### config.mk
export PLATFORM = ihp-sg13g2
export DESIGN_NAME = lane_unpacker
export DESIGN_NICKNAME = d
export VERILOG_FILES = /design/src/rtl/lane_unpacker.sv
export SDC_FILE = /design/constraint.sdc
export NUM_CORES = 1
export LEC_CHECK = 0
export BUFFER_PORTS_ARGS = -buffer_cell sg13g2_buf_2
export CAP_MARGIN = 20
export CORE_MARGIN = 20
export CORE_UTILIZATION = 55
export CTS_BUF_LIST = sg13g2_buf_16
export DETAILED_ROUTE_END_ITERATION = 6
export HOLD_SLACK_MARGIN = 0.06
export PLACE_DENSITY = 0.8
export SYNTH_ARGS = -nofsm -noshare
export SYNTH_HDL_FRONTEND = slang
export SYNTH_SLANG_ARGS = --single-unit
### constraint.sdc
create_clock -name clk_i -period 3.2 [get_ports clk_i]
set_clock_uncertainty 0.1 [all_clocks]
set_input_delay 0.16 -clock clk_i [delete_from_list [all_inputs] [get_ports clk_i]]
set_output_delay 0.16 -clock clk_i [all_outputs]
set_load 0.05 [all_outputs]
### src/rtl/lane_unpacker.sv
// lane_unpacker
//   Two-slot lane buffer that turns whole input words into a sliding window of
//   lanes. Downstream sees up to NUM_DATA pending lanes, oldest at lane 0, and
//   takes any number of them per cycle via consume_i.
//
// Ports
//   clk_i           sole clock, rising edge
//   rst_i           synchronous active-high reset
//   input_vector_i  packed input word, lane 0 oldest
//   in_valid_i      input word present
//   in_ready_o      block can accept a word this cycle
//   output_vector_o pending lanes rotated so the oldest is at lane 0, zero-filled
//   out_count_o     number of valid lanes on output_vector_o (0..NUM_DATA)
//   consume_i       lanes taken by downstream this cycle (clamped to out_count_o)
//
// Handshake: a word transfers on a rising edge where in_valid_i && in_ready_o.
// in_ready_o depends only on registered state (S1 empty), never on in_valid_i
// or consume_i. Output side is credit-like: out_count_o lanes are offered and
// consume_i of them (clamped) are taken on the edge.
module lane_unpacker #(
  parameter int NUM_DATA   = 4,
  parameter int DATA_WIDTH = 4
) (
  input  logic                                 clk_i,
  input  logic                                 rst_i,
  input  logic [NUM_DATA-1:0][DATA_WIDTH-1:0]  input_vector_i,
  input  logic                                 in_valid_i,
  output logic                                 in_ready_o,
  output logic [NUM_DATA-1:0][DATA_WIDTH-1:0]  output_vector_o,
  output logic [$clog2(NUM_DATA):0]            out_count_o,
  input  logic [$clog2(NUM_DATA):0]            consume_i
);

  localparam int PW = $clog2(NUM_DATA);  // rd_ptr width
  localparam int CW = PW + 1;            // count width
  localparam int AW = CW + 1;            // avail width, holds up to 2*NUM_DATA

  logic [NUM_DATA-1:0][DATA_WIDTH-1:0] s0_data, s1_data;
  logic [NUM_DATA-1:0][DATA_WIDTH-1:0] s0_data_nxt, s1_data_nxt;
  logic                                s0_valid, s1_valid;
  logic                                s0_valid_nxt, s1_valid_nxt;
  logic [PW-1:0]                       rd_ptr, rd_ptr_nxt;

  logic [2*NUM_DATA-1:0][DATA_WIDTH-1:0] lanes_all;
  logic [AW-1:0]                         avail;
  logic [CW-1:0]                         eff;
  logic [CW-1:0]                         sum;
  logic                                  accept;
  logic                                  retire;

  // ---------------------------------------------------------------------------
  // Outputs: functions of registered state only
  // ---------------------------------------------------------------------------
  assign in_ready_o = !s1_valid;
  assign lanes_all  = {s1_data, s0_data};

  always_comb begin
    avail = '0;
    if (s0_valid) avail = AW'(NUM_DATA) - AW'(rd_ptr);
    if (s1_valid) avail = avail + AW'(NUM_DATA);
  end

  assign out_count_o = (avail > AW'(NUM_DATA)) ? CW'(NUM_DATA) : avail[CW-1:0];

  // rd_ptr + k never exceeds 2*NUM_DATA-2, so a CW-bit index covers {S1,S0}.
  always_comb begin
    output_vector_o = '0;
    for (int k = 0; k < NUM_DATA; k++) begin
      if (CW'(k) < out_count_o)
        output_vector_o[k] = lanes_all[CW'(rd_ptr) + CW'(k)];
    end
  end

  // ---------------------------------------------------------------------------
  // Next-state: retire decision first, then place the accepted word in the
  // first slot that is free afterwards.
  // ---------------------------------------------------------------------------
  assign accept = in_valid_i && !s1_valid;
  assign eff    = (consume_i > out_count_o) ? out_count_o : consume_i;
  assign sum    = CW'(rd_ptr) + eff;
  assign retire = (sum >= CW'(NUM_DATA));

  always_comb begin
    s0_data_nxt  = s0_data;
    s1_data_nxt  = s1_data;
    s0_valid_nxt = s0_valid;
    s1_valid_nxt = s1_valid;
    rd_ptr_nxt   = sum[PW-1:0];

    if (retire) begin
      s0_data_nxt  = s1_data;
      s0_valid_nxt = s1_valid;
      s1_valid_nxt = 1'b0;
      rd_ptr_nxt   = PW'(sum - CW'(NUM_DATA));
      // Retiring the last slot leaves the buffer empty; restart at lane 0.
      if (!s1_valid) rd_ptr_nxt = '0;
    end

    if (accept) begin
      if (!s0_valid_nxt) begin
        // Covers both an idle buffer and retire+accept with S1 empty, so the
        // new word shows up without a zero-count bubble.
        s0_data_nxt  = input_vector_i;
        s0_valid_nxt = 1'b1;
        rd_ptr_nxt   = '0;
      end else begin
        s1_data_nxt  = input_vector_i;
        s1_valid_nxt = 1'b1;
      end
    end
  end

  // Control state with reset.
  always_ff @(posedge clk_i) begin
    if (rst_i) begin
      s0_valid <= 1'b0;
      s1_valid <= 1'b0;
      rd_ptr   <= '0;
    end else begin
      s0_valid <= s0_valid_nxt;
      s1_valid <= s1_valid_nxt;
      rd_ptr   <= rd_ptr_nxt;
    end
  end

  // Slot payloads are qualified by the valid flags, so they carry no reset.
  always_ff @(posedge clk_i) begin
    s0_data <= s0_data_nxt;
    s1_data <= s1_data_nxt;
  end

endmodule

==> impl_metrics.toml, run 1 <==
[cts]
post-cts-setup-buffers = 0
cts_buffers = 9
cts_max_path_buffers = 2
cts_tree = "built"
htree_levels = 3
cts_sinks = 36
clk_pin_slew_ns = 0.02
root_buffer = "buf_16"
cts_resized = 0
clk_latency_ns = 0.16

[sta]
fin_tns_setup_ns = 0
fmax_ghz = 0.473
worst_pin_slew_ns = 0.388
slew_violations = 0
fin_crit_sh_pct = 66.1
period_minus_slack_ns = 2.12
fanout_violations = 0
finalHoldViolCount = 0
slew_headroom_pct = 84.5
rsz0062_at_grt = "no"
setup_violations = 0

[critical_path]
setup.worst_path.start = "rd_ptr[0]$_SDFF_PP0_"
arrival_ns = 2.02
critical_path_class = "flop to flop"
timing.rr.start = "rd_ptr[0]$_SDFF_PP0_"
cp.required_ns = 3.10
startpoint_type = "flop"
crit_path_end_kind = "flop"
cp_max_fo = 8

[floorplanning]
die_h_um = 124
num_rows = 21
io_pins = 42
start_util_pct = 58.9
taps = 0
dieArea_um2 = 15500
core_area_um2 = 6670
die_w_um = 124

[global_routing]
grt_antenna_before_repair = 0
grt_pass1_vias = 1864
grt_pass1_wl_mm = 12.4
grt-ovfl-total = 0
track_usage_pct = 7.16
grt_max_degree = 9

[drt]
drc = 0
avgViaCountPerCell = 5.90
first_iter_violations = 155
vias = 1763
dr.pass1.iters = 4
wire_per_inst_um = 26.0
antenna_left = 0
drt_wl_total_mm = 7.79

[yosys]
synth.distinct_cells = 27
seq_area_frac_synth_pct = 44.9
synth_compound_area_share_pct = 10.7
synth_ff_type = "dfrbpq_1"
syn_inst = 207
yosysWarnings = 1
synth_comb_area_leader = "multiplexers"
synth-xor-area-share_pct = 0.740
syn_area_um2 = 3920
synth_top_area_share_pct = 44.9
netlist.top_cell.by_area = "dfrbpq_1"
synthMuxAreaShare_pct = 22.9
yosys.area_share.simple_pct = 12.1
ys_top_cells_by_area = "dfrbpq_1, mux4_1, mux2_1"
avgSynthCellArea_um2 = 19.0
ys_seq_elements = 36

[final_layout]
antenna_cells = 0
area_growth_pct = 26.4
final_nets = 319
drive_gt1_share_pct = 18.1
final_cell_mix = "buf_2, inv_1, dfrbpq_1, tiehi, nor2_1"
fill_cells = 305
mostFrequentLayoutCell = "buf_2"
final_cells = 299
design_area_um2 = 4960

[run]
drv_cap = 0

[worst_hold_path]
hp-class = "primary input to flop"
hold_path.startpoint = "input_vector_i[1]"

[power_and_ir_drop]
p_leak_uw = 0.139
p_per_area_nw_per_um2 = 354
irDropWorstVdd_uv = 2990

[placement]
hpwl_mm = 5.90
dp_cells = 285
place_congestion = 0.501
place_area_um2 = 4510
port_buffers = 41

[run_status]
status = "complete, no violations"
through the flow:
step	total power (uW)	worst slack, ns	util (%)	hold WS, ns
after global placement	1180	1.30	67.7	0.187
after global routing	1820	0.955	74.4	0.0847
after CTS	1760	1.12	74.4	0.0764
after detailed placement	1190	1.18	67.7	0.196
after floorplan	1090	1.19	-	0.113
final	1760	1.08	74.4	0.0829
cell usage after synthesis, types with 2 or more instances:
cell,number
a21o_1,2
a21oi_1,9
a21oi_2,2
a221oi_1,17
and2_1,9
buf_1,5
buf_2,3
buf_4,2
buf_8,2
dfrbpq_1,36
inv_1,35
mux2_1,16
mux4_1,16
nand2_1,2
nand2b_1,2
nor2_1,19
nor2b_1,10
nor3_1,5
nor4_1,2
o21ai_1,4
or2_1,2
xnor2_1,2
where the power goes:
group / total (uW) / switching (uW) / internal [uW]
Sequential: 831 / 73.2 / 758
Clock: 569 / 157 / 411
Combinational: 358 / 189 / 169
Total: 1760 / 419 / 1340
what timing repair did:
item	in CTS	in global routing
hold endpoints to repair	4	0
hold buffers	1	0
setup endpoints to repair	0	0
routing by layer:
layer | vias to the layer above | GRT usage, % | routed length, um
Metal3 | 38 | 10.7 | 3380
Metal4 | 0 | 0.120 | 173
Metal5 | - | 0 | 0
Metal2 | 810 | 18.8 | 4240
Metal1 | 915 | - | -
registers in the layout, indices dropped and copies added (netlist names):
register   flops
lanes_all     32
rd_ptr         2
s0_valid       1
s1_valid       1
cell type report:
| cell class | instances | area [um2] | area share (%) |
|---|---|---|---|
| multi-input cells | 123 | 1820 | 36.8 |
| flip-flops and latches | 36 | 1760 | 35.6 |
| repair buffers | 56 | 490 | 9.88 |
| clock buffers | 9 | 408 | 8.23 |
| tie cells | 36 | 261 | 5.27 |
| inverters | 35 | 191 | 3.84 |
| clock inverters | 4 | 21.8 | 0.439 |
logic make-up after synthesis:
kind of cell / count (synthesis)
flip-flops: 36
other: 1
XOR/XNOR: 2
multiplexers: 32
AND/OR/NAND/NOR: 55
buffers and inverters: 47
AO/OA/AOI/OAI: 34
final timing paths:
kind	endpoint	slack, ns	cells after the start
max reg2reg	lanes_all[10]$_DFF_P_	1.08	8
min reg2reg	lanes_all[13]$_DFF_P_	0.20	2
min	lanes_all[1]$_DFF_P_	0.08	3
max	lanes_all[10]$_DFF_P_	1.08	8
worst max-delay path, stage by stage (launching register included):
cell,delay [ns]
dfrbpq_1,0.30
nand2b_2,0.16
o21ai_1,0.20
a221oi_1,0.39
a21o_1,0.26
buf_1,0.18
buf_1,0.18
nor2_1,0.07
a221oi_1,0.11
No activity file was read; power rests on OpenSTA's default activity.
==> inputs of run 2 (changes only) <==
--- a/config.mk
+++ b/config.mk
@@ -8,11 +8,11 @@
 export BUFFER_PORTS_ARGS = -buffer_cell sg13g2_buf_2
 export CAP_MARGIN = 20
 export CORE_MARGIN = 20
-export CORE_UTILIZATION = 55
+export CORE_UTILIZATION = 51
 export CTS_BUF_LIST = sg13g2_buf_16
 export DETAILED_ROUTE_END_ITERATION = 6
 export HOLD_SLACK_MARGIN = 0.06
-export PLACE_DENSITY = 0.8
+export PLACE_DENSITY = 0.78
 export SYNTH_ARGS = -nofsm -noshare
 export SYNTH_HDL_FRONTEND = slang
 export SYNTH_SLANG_ARGS = --single-unit
==> constraint.sdc (replaced) <==
create_clock -name clk_i -period 1.72 [get_ports clk_i]
set_clock_uncertainty 0.1 [all_clocks]
set_input_delay 0.086 -clock clk_i [delete_from_list [all_inputs] [get_ports clk_i]]
set_output_delay 0.086 -clock clk_i [all_outputs]
set_load 0.05 [all_outputs]
==> impl_metrics.toml, run 2 (synthesis gave the netlist of run 1 again) <==
[global_routing]
grt_antenna_before_repair = 0
grt-ovfl-total = 0
grt_pass1_vias = 1884
grt_max_degree = 9
grt_pass1_wl_mm = 11.9
track_usage_pct = 6.80

[final_layout]
multiInputGateArea_um2 = 1850
drive_gt1_share_pct = 21.1
largest_reg_flops = 32
seqCellArea_um2 = 1760
design_area_um2 = 5360
antenna_cells = 0
final_cells = 323
final_nets = 343
final_util_pct = 73.8
area_growth_pct = 36.7
final_cell_mix = "buf_2, inv_1, dfrbpq_1, tiehi, nor2_1"
fill_cells = 318
mostFrequentLayoutCell = "buf_2"

[floorplanning]
die_w_um = 128
die_h_um = 128
core_area_um2 = 7260
start_util_pct = 54.0
io_pins = 42
taps = 0
dieArea_um2 = 16300
num_rows = 22

[placement]
dp_slack_ns = 0.0787
port_buffers = 41
hpwl_mm = 5.87
place_congestion = 0.489
place_area_um2 = 4620
dp_cells = 291

[sta]
worst_pin_slew_ns = 0.356
fmax_ghz = 0.616
finalHoldViolCount = 0
setup_slack_ns = 0.0954
rsz0062_at_grt = "no"
setup_violations = 0
fin_tns_setup_ns = 0
period_minus_slack_ns = 1.62
fin_crit_sh_pct = 94.5
fanout_violations = 0
slew_violations = 0
slew_headroom_pct = 85.8

[power_and_ir_drop]
irDropWorstVdd_uv = 5210
p_leak_uw = 0.161
p_per_area_nw_per_um2 = 615

[cts]
cts_buffers = 9
cts_max_path_buffers = 2
root_buffer = "buf_16"
cts_sinks = 36
cts_tree = "built"
clk_latency_ns = 0.16
clk_pin_slew_ns = 0.02
htree_levels = 3

[drt]
wire_per_inst_um = 23.7
dr.pass1.iters = 4
drt_wl_total_mm = 7.67
vias = 1788
drc = 0
first_iter_violations = 115
avgViaCountPerCell = 5.54
antenna_left = 0

[worst_hold_path]
hold_depth = 4
hp-class = "primary input to flop"
hold_path.startpoint = "consume_i[2]"
holdPathEnd = "rd_ptr[0]$_SDFF_PP0_"

[critical_path]
startpoint_type = "flop"
crit_path_end_kind = "output pin"
arrival_ns = 1.44
r2r_setup_slack_ns = 0.12
cp.required_ns = 1.53
reg2regPathDepth = 8
critical_path_class = "flop to output pin"
timing.rr.start = "rd_ptr[1]$_SDFF_PP0_"
r2r-end = "lanes_all[11]$_DFF_P_"
cp_max_fo = 8

[run_status]
status = "complete, no violations"

[run]
drv_cap = 0
[run 2: worst max-delay path by stage]
| stage | startpoint | endpoint | slack [ns] |
|---|---|---|---|
| finish | rd_ptr[1]$_SDFF_PP0_ | output_vector_o[5] | 0.1 |
| global route | rd_ptr[1]$_SDFF_PP0_ | lanes_all[3]$_DFF_P_ | 0.02 |
| CTS | rd_ptr[0]$_SDFF_PP0_ | output_vector_o[5] | 0.04 |
| detailed placement | rd_ptr[1]$_SDFF_PP0_ | lanes_all[3]$_DFF_P_ | 0.08 |
| global placement | rd_ptr[1]$_SDFF_PP0_ | lanes_all[15]$_DFF_P_ | 0.11 |
| floorplan | s0_valid$_SDFF_PP0_ | lanes_all[17]$_DFFE_PP_ | -0.23 |
[run 2: where the power goes]
group | internal (uW) | switching, uW | total [uW]
clock network | 765 | 286 | 1050
logic | 352 | 360 | 711
registers | 1410 | 129 | 1540
total | 2530 | 774 | 3300
[run 2: area by class of cell]
type                    instances  area share (%)
multi-input cells             123            34.5
clock inverters                 4           0.406
flip-flops and latches         36            32.9
tie cells                      36            4.87
repair buffers                 80            16.2
inverters                      35            3.59
clock buffers                   9            7.61
[run 2: worst max-delay path, cell delays in order, from the launching register on]
cell      delay [ns]
dfrbpq_1        0.25
buf_1           0.21
buf_1           0.29
mux4_1          0.29
and2_1          0.09
buf_2           0.14
[run 2: stage by stage]
step	hold slack [ns]	total power, uW
after global placement	0.142	2210
after CTS	0.102	3320
after global routing	0.123	3430
after floorplan	0.0387	2040
final	0.120	3300
after detailed placement	0.145	2230
[run 2: layer usage]
metal	vias to the layer above	share of wire, %	wire, um	global-route usage (%)
Metal3	31	44	3380	10.5
Metal1	965	-	-	-
Metal4	0	1.9	148	0
Metal2	792	54	4140	17.6
Metal5	-	0	0	0
[run 2: repair_timing]
action | CTS | global route
setup buffers | 0 | 2
hold endpoints to repair | 36 | 0
setup endpoints to repair | 0 | 34
hold buffers | 17 | 0
gates resized for setup | 0 | 2
==> inputs of run 3 (changes only) <==
--- a/config.mk
+++ b/config.mk
@@ -13,6 +13,7 @@
 export DETAILED_ROUTE_END_ITERATION = 6
 export HOLD_SLACK_MARGIN = 0.06
 export PLACE_DENSITY = 0.78
+export RECOVER_POWER = 50
 export SYNTH_ARGS = -nofsm -noshare
 export SYNTH_HDL_FRONTEND = slang
 export SYNTH_SLANG_ARGS = --single-unit
==> impl_metrics.toml, run 3 (synthesis gave the netlist of run 1 again) <==
[drt]
wl_metal4_um = 157
avgViaCountPerCell = 5.53
route.metal3.wl_mm = 3.42
wire_per_inst_um = 23.7
metal2_length_mm = 4.08
first_iter_violations = 101
drc = 0
drt_wl_total_mm = 7.66
antenna_left = 0
dr.pass1.iters = 4
vias = 1786

[worst_hold_path]
hp-class = "primary input to flop"

[placement]
port_buffers = 41
dp_slack_ns = 0.0787
place_area_um2 = 4620
hpwl_mm = 5.87
dp_cells = 291
place_congestion = 0.489

[critical_path]
max_stage_delay_ns = 0.29
crit_path_end_kind = "output pin"
arrival_ns = 1.43
path_cells = "buf_1 > buf_1 > mux4_1 > and2_1 > buf_2"
critical_path_class = "flop to output pin"
worst_path_most_repeated_cell = "buf_1"
crit_path_top_delay_cell = "buf_1"
critPathBufInv = 3
cp_max_fo = 8
cp.required_ns = 1.53
startpoint_type = "flop"
crit_family = "buffers and inverters"

[sta]
setup_violations = 0
hold_slack_ns = 0.120
rsz0062_at_grt = "no"
fmax_ghz = 0.618
period_minus_slack_ns = 1.62
fanout_violations = 0
setup_slack_ns = 0.103
finalHoldViolCount = 0
fin_crit_sh_pct = 94.0
slew_violations = 0
worst_pin_slew_ns = 0.351
slew_headroom_pct = 86.0

[global_routing]
grt_pass1_vias = 1884
grt_antenna_before_repair = 0
grt_pass1_wl_mm = 11.9
grt_max_degree = 9
track_usage_pct = 6.80
grt-ovfl-total = 0

[floorplanning]
die_h_um = 128
core_area_um2 = 7260
start_util_pct = 54.0
io_pins = 42
num_rows = 22
die_w_um = 128
taps = 0
dieArea_um2 = 16300

[final_layout]
design_area_um2 = 5340
antenna_cells = 0
area_growth_pct = 36.1
largest_reg_flops = 32
final_cells = 323
final_cell_mix = "inv_1, buf_2, dfrbpq_1, tiehi, buf_1"
drive_gt1_share_pct = 18.0
final_nets = 343

[cts]
root_buffer = "buf_16"
clk_latency_ns = 0.16
clk_pin_slew_ns = 0.02
cts_max_path_buffers = 2
cts_sinks = 36
cts_buffers = 9
cts_tree = "built"
htree_levels = 3

[power_and_ir_drop]
p_per_area_nw_per_um2 = 617
p_total_uw = 3290
p_leak_uw = 0.162
irDropWorstVdd_uv = 5030

[run_status]
status = "complete, no violations"

[run]
drv_cap = 0
-- run 3: cell types whose count changed in the layout (fill, tap and decap cells not counted) --
cell | before | now
buf_1 | 12 | 22
buf_2 | 47 | 38
buf_4 | 2 | 1
-- run 3: worst paths after layout --
check | startpoint | endpoint | slack [ns] | cells past startpoint
max | rd_ptr[1]$_SDFF_PP0_ | output_vector_o[5] | 0.10 | 5
min | consume_i[2] | rd_ptr[0]$_SDFF_PP0_ | 0.12 | 4
min reg2reg | lanes_all[28]$_DFFE_PP_ | lanes_all[12]$_DFF_P_ | 0.20 | 2
max reg2reg | rd_ptr[1]$_SDFF_PP0_ | lanes_all[26]$_DFFE_PP_ | 0.12 | 8
-- run 3: cell type report --
| cell class | instances | area (um2) |
|---|---|---|
| Multi-Input combinational cell | 123 | 1850 |
| Clock inverter | 4 | 21.8 |
| Timing Repair Buffer | 80 | 844 |
| Sequential cell | 36 | 1760 |
| Tie cell | 36 | 261 |
| Clock buffer | 9 | 408 |
| Inverter | 35 | 192 |
| Fill cell | 317 | 1930 |
-- run 3: what timing repair did --
item,in CTS,in global routing
hold endpoints to repair,36,0
setup endpoints to repair,0,34
setup buffers,0,2
gates resized for setup,0,2
hold buffers,17,0
-- run 3: stage by stage --
| step | setup TNS [ns] | utilization (%) |
|---|---|---|
| after floorplan | -6.28 | - |
| after global placement | 0 | 63.6 |
| after detailed placement | 0 | 63.6 |
| after CTS | 0 | 73.4 |
| after global routing | 0 | 73.5 |
| final | 0 | 73.5 |
-- run 3: power by group --
group	total [uW]	switching (uW)	internal, uW
clock network	1050	286	765
logic	704	359	344
registers	1540	128	1410
-- run 3: worst register-to-register path, stage by stage, from the launching register on --
cell and delay (ns):
dfrbpq_1 0.25, buf_2 0.17, nor3_1 0.07, nor4_2 0.17, a21oi_2 0.15, nand3_1 0.08, buf_1 0.15, buf_4 0.16
mux2_1 0.17
-- run 3: metal layers --
metal | part of all wire, % | track usage [%]
Metal2 | 53 | 17.6
Metal4 | 2.1 | 0
Metal3 | 45 | 10.5
Metal5 | 0 | 0
